$ cat src/rtl/IO_DebouncePkg.sv
// Shared types and constants for the key debouncer.
package IO_DebouncePkg;

    // Per-channel debounce state: waiting for a change, or timing a candidate level.
    typedef enum logic {
        DB_IDLE  = 1'b0,
        DB_COUNT = 1'b1
    } DebounceState_t;

    // Key pins idle high; a pressed key pulls its pin low.
    localparam logic KEY_RELEASED_LEVEL = 1'b1;

    // 10 ms of stability at the 15 MHz I/O clock.
    localparam int unsigned DEFAULT_STABLE_COUNT = 150000;

endpackage

$ cat src/rtl/debounce_channel.sv
// One key: two-flop synchroniser, stability timer and registered clean/strobe outputs.
module debounce_channel
    import IO_DebouncePkg::*;
#(
    parameter int unsigned STABLE_COUNT = DEFAULT_STABLE_COUNT,
    parameter int unsigned CNT_WIDTH    = $clog2(STABLE_COUNT)
) (
    input  logic Clock,
    input  logic Reset,
    input  logic KeyRaw,
    output logic KeyClean,
    output logic KeyPressed,
    output logic KeyReleased
);

    // Last count value before the new level is accepted; the counter never exceeds it.
    localparam logic [CNT_WIDTH-1:0] CNT_LAST = CNT_WIDTH'(STABLE_COUNT - 1);

    logic                 sync_q1;
    logic                 key_sync;
    DebounceState_t       state;
    DebounceState_t       state_nxt;
    logic [CNT_WIDTH-1:0] cnt;
    logic [CNT_WIDTH-1:0] cnt_nxt;
    logic                 clean_nxt;
    logic                 pressed_nxt;
    logic                 released_nxt;

    // Bring the asynchronous pin into the clock domain.
    always_ff @(posedge Clock or negedge Reset) begin
        if (!Reset) begin
            sync_q1  <= KEY_RELEASED_LEVEL;
            key_sync <= KEY_RELEASED_LEVEL;
        end else begin
            sync_q1  <= KeyRaw;
            key_sync <= sync_q1;
        end
    end

    // State, counter and output registers.
    always_ff @(posedge Clock or negedge Reset) begin
        if (!Reset) begin
            state       <= DB_IDLE;
            cnt         <= '0;
            KeyClean    <= KEY_RELEASED_LEVEL;
            KeyPressed  <= 1'b0;
            KeyReleased <= 1'b0;
        end else begin
            state       <= state_nxt;
            cnt         <= cnt_nxt;
            KeyClean    <= clean_nxt;
            KeyPressed  <= pressed_nxt;
            KeyReleased <= released_nxt;
        end
    end

    // Next-state: time how long the synchronised level differs from the clean level.
    always_comb begin
        state_nxt    = state;
        cnt_nxt      = cnt;
        clean_nxt    = KeyClean;
        pressed_nxt  = 1'b0;
        released_nxt = 1'b0;
        case (state)
            DB_IDLE: begin
                cnt_nxt = '0;
                if (key_sync != KeyClean) begin
                    state_nxt = DB_COUNT;
                    cnt_nxt   = CNT_WIDTH'(1);
                end
            end
            DB_COUNT: begin
                if (key_sync == KeyClean) begin
                    // Bounced back before the stability window elapsed.
                    state_nxt = DB_IDLE;
                    cnt_nxt   = '0;
                end else if (cnt == CNT_LAST) begin
                    state_nxt    = DB_IDLE;
                    cnt_nxt      = '0;
                    clean_nxt    = key_sync;
                    pressed_nxt  = ~key_sync;
                    released_nxt = key_sync;
                end else begin
                    cnt_nxt = cnt + CNT_WIDTH'(1);
                end
            end
            default: begin
                state_nxt = DB_IDLE;
                cnt_nxt   = '0;
            end
        endcase
    end

endmodule

$ cat src/rtl/key_debouncer.sv
// Array of independent key debounce channels feeding the key & display unit.
module key_debouncer
    import IO_DebouncePkg::*;
#(
    parameter int unsigned NUM_KEYS     = 4,
    parameter int unsigned STABLE_COUNT = DEFAULT_STABLE_COUNT
) (
    input  logic                Clock,
    input  logic                Reset,
    input  logic [NUM_KEYS-1:0] KeysRaw,
    output logic [NUM_KEYS-1:0] KeysClean,
    output logic [NUM_KEYS-1:0] KeysPressed,
    output logic [NUM_KEYS-1:0] KeysReleased
);

    localparam int unsigned CNT_WIDTH = $clog2(STABLE_COUNT);

    // A window shorter than two cycles leaves no room for the counter to run.
    if (STABLE_COUNT < 2) begin : g_bad_stable_count
        $error("key_debouncer: STABLE_COUNT must be at least 2");
    end

    // One channel per key; channels share nothing but the clock and reset.
    for (genvar k = 0; k < int'(NUM_KEYS); k++) begin : g_key
        debounce_channel #(
            .STABLE_COUNT (STABLE_COUNT),
            .CNT_WIDTH    (CNT_WIDTH)
        ) u_channel (
            .Clock       (Clock),
            .Reset       (Reset),
            .KeyRaw      (KeysRaw[k]),
            .KeyClean    (KeysClean[k]),
            .KeyPressed  (KeysPressed[k]),
            .KeyReleased (KeysReleased[k])
        );
    end

endmodule

$ cat config.mk
export PLATFORM = ihp-sg13g2
export DESIGN_NAME = key_debouncer
export DESIGN_NICKNAME = d
export VERILOG_FILES = /design/src/rtl/IO_DebouncePkg.sv /design/src/rtl/debounce_channel.sv /design/src/rtl/key_debouncer.sv
export SDC_FILE = /design/constraint.sdc
export NUM_CORES = 1
export LEC_CHECK = 0
export BUFFER_PORTS_ARGS = -buffer_cell sg13g2_buf_2
export CAP_MARGIN = 20
export CORE_MARGIN = 20
export CORE_UTILIZATION = 35
export CTS_BUF_LIST = sg13g2_buf_2 sg13g2_buf_4 sg13g2_buf_8
export DETAILED_ROUTE_END_ITERATION = 10
export GPL_TIMING_DRIVEN = 0
export HOLD_SLACK_MARGIN = 0.02
export PLACE_DENSITY = 0.58
export SLEW_MARGIN = 20
export SYNTH_ARGS = -nofsm -noshare
export SYNTH_HDL_FRONTEND = slang
export SYNTH_SLANG_ARGS = --single-unit
$ cat constraint.sdc
create_clock -name Clock -period 2.6 [get_ports Clock]
set_input_delay 0.52 -clock Clock [delete_from_list [all_inputs] [get_ports Clock]]
set_output_delay 0.52 -clock Clock [all_outputs]
set_load 0.05 [all_outputs]
Yosys cells after proc, flatten, opt, wreduce, memory -nomap -nowiden
Cells that the tools add are included.
- memory bits (read-only): 0
- input bits: 6
- memories kept: 0
- RAM bits: 0
- bits in latches: 0
- output and inout bits: 12
- bits in registers: 96
- logic and storage cells: 116
- add/sub/neg operators: 4
- multipliers: 0
- shift-type cells: 0
- reduce and logical (&&, ||, !) cells: 4
- divide/modulo/power cells: 0
- mux-type cells: 56
- bitwise logic cells: 12
- equal/unequal tests: 12
- magnitude comparators: 0
- operator list (cell ; count):
    two-way mux 18 bit ; 8
    one-hot mux 18 bit (2 select lines) ; 4
    adder 18 x 1 -> 18 bit, second input constant ; 4
    equality test 18 bit, second input constant ; 4
    two-way mux 1 bit ; 40
    inverter 1 bit ; 12
    AND reduction 3 bit ; 4
    one-hot mux 1 bit (2 select lines) ; 4
    equality test 1 bit ; 4
    != test 1 bit ; 4

Logic depth before layout (Yosys ltp)
Gate-level depths: netlist (run 1).
- word-level depth: 4
- gate-level depth with buffers: 6
- mapped depth without buffers: 5

By module
A second synthesis (run 1) with hierarchy kept.
- cell total of the unflattened synthesis: 460
- area, all modules: 8404.3 µm²
- modules (own cells, without submodules) (module ; times used ; area an instance (µm²) ; cells an instance):
    debounce_channel ; 4 ; 2101.1 ; 115

Least setup slack after synthesis (run 1)
OpenSTA, ideal clock, no wires.
- path kind: reg-to-reg
- from: register g_key[2].u_channel.cnt[6]
- to: register g_key[2].u_channel.cnt[17]
- period minus slack after synthesis: 1.132 ns
- path buffers: 0
- setup time: 0.124 ns
- stages on the path, launching flop included: 6
- required time: 2.476 ns
- path slack: 1.468 ns
- arrival time: 1.007 ns
- cells stage by stage: dfrbpq_1 nand4_1 nor4_1 nand3_1 xor2_1 nor2_1
- cells in the longest elaborated chain, start to end: 4
- elaborated cells on any way between the ends: 5
- those cells by class: add/sub: 1; eq/ne: 1; mux: 3
- ends and longest elaborated chain (element ; line ; source):
    start: declaration ; debounce_channel.sv:23 ; logic [CNT_WIDTH-1:0] cnt;
    start signal: assignment ; debounce_channel.sv:50 ; cnt <= cnt_nxt;
    adder 18 x 1 -> 18 bit / equality test 18 bit (equally long branches) ; debounce_channel.sv:84, debounce_channel.sv:77 ;
    two-way mux 18 bit (*) ; debounce_channel.sv:77 ; end else if (cnt == CNT_LAST) begin
    two-way mux 18 bit (*) ; debounce_channel.sv:73 ; if (key_sync == KeyClean) begin
    one-hot mux 18 bit (2 select lines) (*) ; debounce_channel.sv:64 ; case (state)
    net g_key[2].u_channel.cnt_nxt[17] ; debounce_channel.sv:24 ; logic [CNT_WIDTH-1:0] cnt_nxt;
The timed path passes the listed nets; every way through them passes the cells marked *.
A chain may end at the register's enable or synchronous reset.

Worst setup path after layout (run 1)
- from: register g_key[3].u_channel.cnt[0]
- to: register g_key[3].u_channel.cnt[16]
- cells in the longest elaborated chain, start to end: 4
- elaborated cells on any way between the ends: 5
- those cells by class: add/sub: 1; eq/ne: 1; mux: 3
- ends and longest elaborated chain (element ; line):
    start: declaration ; debounce_channel.sv:23
    start signal: assignment ; debounce_channel.sv:50
    adder 18 x 1 -> 18 bit / equality test 18 bit (equally long branches) ; debounce_channel.sv:84, debounce_channel.sv:77
    two-way mux 18 bit (*) ; debounce_channel.sv:77
    two-way mux 18 bit (*) ; debounce_channel.sv:73
    one-hot mux 18 bit (2 select lines) (*) ; debounce_channel.sv:64
    net g_key[3].u_channel.cnt_nxt[16] ; debounce_channel.sv:24
Marked as above.

==> results.toml, run 1 <==
[run_status]
outcome = "complete, but fails checks"
violations = "fanout limit"

[route]
first_pass_iters = 4
drtAntennaViolNets = 0
dr_total_vias = 2832
drc = 0
wl_per_cell_um = 22.4
drt_iter0_markers = 91
vias_per_cell = 5.97
routed_wl_mm = 10.6

[grt]
grt_pass1_wl_mm = 17.8
antenna_found_initial = 0
grt_pass1_vias = 2971
grt_start_max_net_pins = 17
grtUsageTotal_pct = 4.26
gr-total-overflow = 0

[placed_design]
hpwl_mm = 7.69
io_buffers = 17
place_congestion = 0.466

[sta]
holdWs_ns = 0.191
drv_fanout = 1
skew_ns = 0.00696
layout_min_cycle_time_ns = 1.35
drv_slew = 0
slew_headroom_pct = 86.7
hold_viol = 0
tns_ns = 0
worstMarginPinSlew_ns = 0.332
grt_setup_unrepaired = "false"
fmax_mhz = 742
timing.final.crit_share_pct = 51.8
setup_violations = 0

[die]
tap_cells = 0
rows = 38
dieArea_um2 = 36100
start_util_pct = 36.7
num_io_pins = 18
die-height_um = 190
die_w_um = 190
core_area_um2 = 21400

[final_layout]
fillers = 1333
areaGrowthSynthToFinish_pct = 9.18
regArea_um2 = 4700
diodes = 0
nets = 482
drive_gt1_share_pct = 7.59
multi_input_area_um2 = 2910

[synthesis]
synthCells = 417
yosysSeqAreaShare_pct = 59.8
avgSynthCellArea_um2 = 18.9
ys_warn_count = 1
synth_cell_types = 23
syn_nets = 423
syn-cell-area_um2 = 7870
ys_ff_latch = 96

[clocking]
clk_latency_ns = 0.23
cts_sinks = 96
htreeDepth = 4
clockBufferDepth = 2
cts_tree = "built"
cts_buffers = 17
clkSlewWorstSetupHoldPaths_ns = 0.03
cts_setup_buffers = 0
cts_root_buf = "buf_8"
holdBufCountCts = 0
cts_resized = 0

[worst_setup_path]
crit_path_end_kind = "register"
cp-start-kind = "register"
crit_chain = "and4_1 -> and2_1 -> buf_1 -> buf_1 -> nand3_1 -> xor2_1 -> nor2_1"
r2r_setup_slack_ns = 1.25
cp.required_ns = 2.70
arrival_ns = 1.45
critPathSlowestCell = "and4_1"
crit_type = "register to register"
path_max_fanout = 8
crit_top_cell = "buf_1"
critical_path.max_stage_delay_ns = 0.24

[pwr]
powerDensity_nw_per_um2 = 337
p_leak_nw = 835
ir_worst_vdd_mv = 6.32
total_power_mw = 2.89

[flow_run]
drv_cap = 0

[worst_hold_path]
hold_class = "register to register"
-- cells in the final DEF (no fill, tap or decap) --
cell type	instances
mux2_2	1
nand2_1	26
xnor2_1	25
mux2_1	3
or2_1	1
nand4_1	20
dfrbpq_1	96
and3_1	1
nand2b_1	4
and2_1	12
nor4_2	1
nor4_1	9
xor2_1	47
buf_2	17
nor2_1	77
nor3_1	11
nand3_1	23
buf_8	17
a21o_1	2
and4_1	8
buf_1	41
inv_1	23
a21oi_1	4
nand3b_1	1
nor2b_1	4
-- registers in the layout, summed over array words and instances (netlist names) --
| signal | count |
|---|---|
| g_key.u_channel.KeyClean | 4 |
| g_key.u_channel.KeyPressed | 4 |
| g_key.u_channel.KeyReleased | 4 |
| g_key.u_channel.cnt | 72 |
| g_key.u_channel.key_sync | 4 |
| g_key.u_channel.state | 4 |
| g_key.u_channel.sync_q1 | 4 |
-- cell type report --
type                       instances  share of cell area, %
buffer                            18                   1.52
clock buffer                      17                   4.67
inverter                          23                   1.46
multi-input combinational        280                   33.8
sequential                        96                   54.8
timing repair buffer              40                   3.74
-- logic make-up after synthesis --
group	Yosys count	synth area share, %
mux	4	0.946
buf+inv	41	3.25
compound gates	6	0.784
flops	96	59.8
xor+xnor	72	13.3
simple gates	198	21.9
-- Yosys cell counts --
cell / count / share of area, %
mux2_1: 3 / 0.69
xor2_1: 47 / 8.7
or2_1: 1 / 0.12
nand3_1: 23 / 2.7
a21oi_1: 4 / 0.46
a21o_1: 2 / 0.32
nor2_1: 77 / 7.1
and4_1: 8 / 1.5
buf_1: 18 / 1.7
nand2_1: 26 / 2.4
dfrbpq_1: 96 / 60
nor2b_1: 4 / 0.46
and2_1: 12 / 1.4
and3_1: 1 / 0.16
nand2b_1: 4 / 0.46
nor4_1: 9 / 1.2
xnor2_1: 25 / 4.6
nand4_1: 20 / 2.8
nor3_1: 11 / 1.3
mux2_2: 1 / 0.25
inv_1: 23 / 1.6
nand3b_1: 1 / 0.16
nor4_2: 1 / 0.28
-- final timing paths --
path	cells after the start	start	endpoint
setup reg to reg	7	g_key[3].u_channel.cnt[0]	g_key[3].u_channel.cnt[16]
max in group asynchronous	4	Reset	g_key[0].u_channel.cnt[12]
hold / removal	0	g_key[3].u_channel.sync_q1	g_key[3].u_channel.key_sync
setup / recovery	7	g_key[3].u_channel.cnt[0]	g_key[3].u_channel.cnt[16]
hold reg to reg	0	g_key[3].u_channel.sync_q1	g_key[3].u_channel.key_sync
min in group asynchronous	3	Reset	g_key[1].u_channel.cnt[15]
-- power by group --
group          switching [mW]  internal (mW)  total (mW)
Sequential            0.00953           2.01        2.02
Clock                   0.346          0.476       0.823
Combinational          0.0370         0.0156      0.0526
Total                   0.393           2.50        2.89
-- per-stage QoR --
stage	area (um^2)	std cells	worst slack (ns)	util (%)
final	8590	474	1.25	40.0
after global routing	8590	474	1.08	40.0
after CTS	8590	474	1.25	40.0
after detailed placement	8190	457	1.17	38.2
after global placement	8020	434	0.629	37.4
after floorplan	7870	417	1.47	-
-- worst max-delay path, delay by kind of cell (launching register included) --
family,cells,cell delay (ns)
and+or+nand+nor,4,0.59
DFF,1,0.23
xor gates and xnor gates,1,0.12
buffers and inverters,2,0.28
-- per-layer routing --
metal	GRT usage, %	vias up	wire length (um)
Metal5	0	-	0
Metal4	0	0	120
Metal3	6.77	19	4670
Metal2	10.7	1253	5810
Metal1	-	1560	-
Power figures use the tool's default switching activity.
==> inputs of run 2 (changes only) <==
ABC_AREA = 1   (was default)
PLACE_DENSITY = 0.6   (was 0.58)
clock period = 1.1 ns   (was 2.6 ns; I/O delays follow)
==> run 2 against run 1 <==
The run ends with fanout limit, setup timing unresolved; synthesized cell count up 14%; sequential share of layout area fell by 7.2 points; fmax decreased by 6.9%; utilization up 6.4 points; count of clock-buffer cells in the layout up 12; critical path type unchanged; largest cell class unchanged.
==> results.toml, run 2 <==
[pwr]
total_power_mw = 7.14
p_int_mw = 6.13
p_seq_share_pct = 66.8
p_comb_share_pct = 2.2
switching_share_pct = 14.1
powerDensity_nw_per_um2 = 719
pwr-share-clk_pct = 31.0
p_sw_mw = 1.00
ir_worst_vdd_mv = 6.79
p_leak_nw = 764

[run_status]
violations = "fanout limit, setup timing"
outcome = "complete, but fails checks"

[worst_setup_path]
r2r_setup_slack_ns = -0.35
cp-start-kind = "register"
crit_end = "g_key[3].u_channel.cnt[14]"
crit_type = "register to register"
arrival_ns = 1.55
r2r-end = "g_key[3].u_channel.cnt[14]"
setup.worst_path.start = "g_key[3].u_channel.cnt[1]"
crit_path_end_kind = "register"
r2r-start = "g_key[3].u_channel.cnt[1]"
cp.required_ns = 1.21
reg2reg_depth = 12
path_max_fanout = 3

[sta]
grt_setup_unrepaired = "true"
setup_violations = 41
slew_headroom_pct = 90.8
skew_ns = 0.00996
drv_fanout = 1
timing.final.crit_share_pct = 132
layout_min_cycle_time_ns = 1.45
worstMarginPinSlew_ns = 0.231
hold_viol = 0
drv_slew = 0
fin_ws_ns = -0.348
fmax_mhz = 691

[clocking]
clk_latency_ns = 0.23
cts_buffers = 17
cts_tree = "built"
htreeDepth = 4
clkSlewWorstSetupHoldPaths_ns = 0.03
clockBufferDepth = 2
cts_sinks = 96
cts_root_buf = "buf_8"

[synthesis]
ys_ff_latch = 96
syn_nets = 480
synthTopCellsByCount = "nor2_1, dfrbpq_1, inv_1, nor3_1, nand2_1"
synth_flop_cell = "dfrbpq_1"
yosys.area.top_type_share_pct = 60.4
yosys.area_share.simple_pct = 30.4
synth_comb_area_leader = "simple AND/OR/NAND/NOR gates"
yosysSeqAreaShare_pct = 60.4
synth_cell_types = 22
yosysMostFrequentCell = "nor2_1"
synthCells = 474
avgSynthCellArea_um2 = 16.4
ys_top_cells_by_area = "dfrbpq_1, nor2_1, nor3_1"
synthMuxAreaShare_pct = 0
syn-cell-area_um2 = 7780
synth_xor_area_share_pct = 0.746
synth_top_area_cell = "dfrbpq_1"
synth_compound_area_share_pct = 1.28
ys_warn_count = 1

[placed_design]
numPlacedInstances = 511
hpwl_mm = 7.83
io_buffers = 17
place_congestion = 0.486

[final_layout]
layout_common_cells = "buf_1, dfrbpq_1, nor2_1, inv_1, buf_2"
fin_cells = 629
fillers = 1256
final_common_cell = "buf_1"
areaGrowthSynthToFinish_pct = 27.6
post-route-util_pct = 46.5
largest_register = "g_key.u_channel.cnt"
nets = 625
diodes = 0
drive_gt1_share_pct = 37.8
regArea_um2 = 4730
multi_input_area_um2 = 3020
largest_reg_flops = 72

[die]
num_io_pins = 18
tap_cells = 0
die_w_um = 189
start_util_pct = 36.4
core_area_um2 = 21400
dieArea_um2 = 35800
rows = 38
die-height_um = 189

[route]
drc = 0
wl_metal2_mm = 7.45
wl_per_cell_um = 20.7
vias_per_cell = 5.69
drt_iter0_markers = 157
first_pass_iters = 4
drtAntennaViolNets = 0
dr_total_vias = 3582
metal3_length_mm = 5.20
dr_wl_metal4_um = 401
routed_wl_mm = 13.0

[grt]
grt_pass1_wl_mm = 20.3
grt_pass1_vias = 3536
grt_start_max_net_pins = 17
antenna_found_initial = 0
grtUsageTotal_pct = 4.78
gr-total-overflow = 0

[worst_hold_path]
min-delay-start = "KeysRaw[3]"
hold_class = "primary input to register"

[flow_run]
drv_cap = 0
## run 2: kinds of logic after synthesis
| group | Yosys count |
|---|---|
| flops | 96 |
| xor+xnor | 4 |
| buf+inv | 98 |
| compound gates | 11 |
| simple gates | 265 |
## run 2: area by class of cell
| type | instances | area share (%) |
|---|---|---|
| multi-input cells | 280 | 30.4 |
| clock buffers | 29 | 5.14 |
| flip-flops and latches | 96 | 47.6 |
| inverters | 86 | 5.19 |
| repair buffers | 126 | 10.8 |
| plain buffers | 12 | 0.877 |
## run 2: what timing repair did
| item | 4_1_cts | 5_1_grt |
|---|---|---|
| resized for setup | 44 | 113 |
| endpoints found under the hold margin | 0 | 0 |
| pin swaps | 55 | 56 |
| setup buffers | 123 | 47 |
| hold buffers | 0 | 0 |
| endpoints found under the setup margin | 41 | 80 |
## run 2: worst max-delay path: stages, from the launching register on
cell and delay (ns):
dfrbpq_2 0.19, nand2_2 0.07, nor3_2 0.09, nand4_1 0.20
buf_2 0.14, nor2b_2 0.08, nand2_2 0.08, nor2_2 0.08
nand2_2 0.07, nor3_2 0.10, and2_1 0.13, nor2_1 0.05
nor3_2 0.07
## run 2: metal layers
layer   share of wire [%]  up-vias  GRT usage (%)
Metal1                  -     1893              -
Metal2                 57     1620           12.6
Metal3                 40       69           7.16
Metal4                3.1        0              0
Metal5                  0        -              0
## run 2: power by group through the flow
stage	clock, mW	sequential, mW	combinational, mW
2_1_floorplan	0	4.81	0.0431
3_3_place_gp	0	4.82	0.107
3_5_place_dp	0	4.81	0.126
4_1_cts	2.25	4.76	0.154
5_1_grt	2.38	4.76	0.180
6_report	2.21	4.77	0.158
## run 2: worst min path at each step
stage / end / slack (ns) / depth (start not counted)
finish: g_key[3].u_channel.sync_q1 / 0.1 / 2
global route: g_key[3].u_channel.sync_q1 / 0.06 / 2
detailed placement: g_key[2].u_channel.key_sync / 0.19 / 0
floorplan: g_key[0].u_channel.key_sync / 0.18 / 0
global placement: g_key[0].u_channel.key_sync / 0.18 / 0
CTS: g_key[3].u_channel.sync_q1 / 0.08 / 2
## run 2: stage by stage
step / hold slack [ns] / setup WS [ns] / instance area (um^2) / TNS (ns)
2_1_floorplan: 0.184 / -0.266 / 7830 / -3.47
3_3_place_gp: 0.185 / -0.576 / 7980 / -62.18
3_5_place_dp: 0.186 / -0.544 / 8130 / -11.96
4_1_cts: 0.0832 / -0.381 / 9460 / -9.05
5_1_grt: 0.0611 / -0.442 / 9930 / -11.80
6_report: 0.0962 / -0.348 / 9930 / -6.97
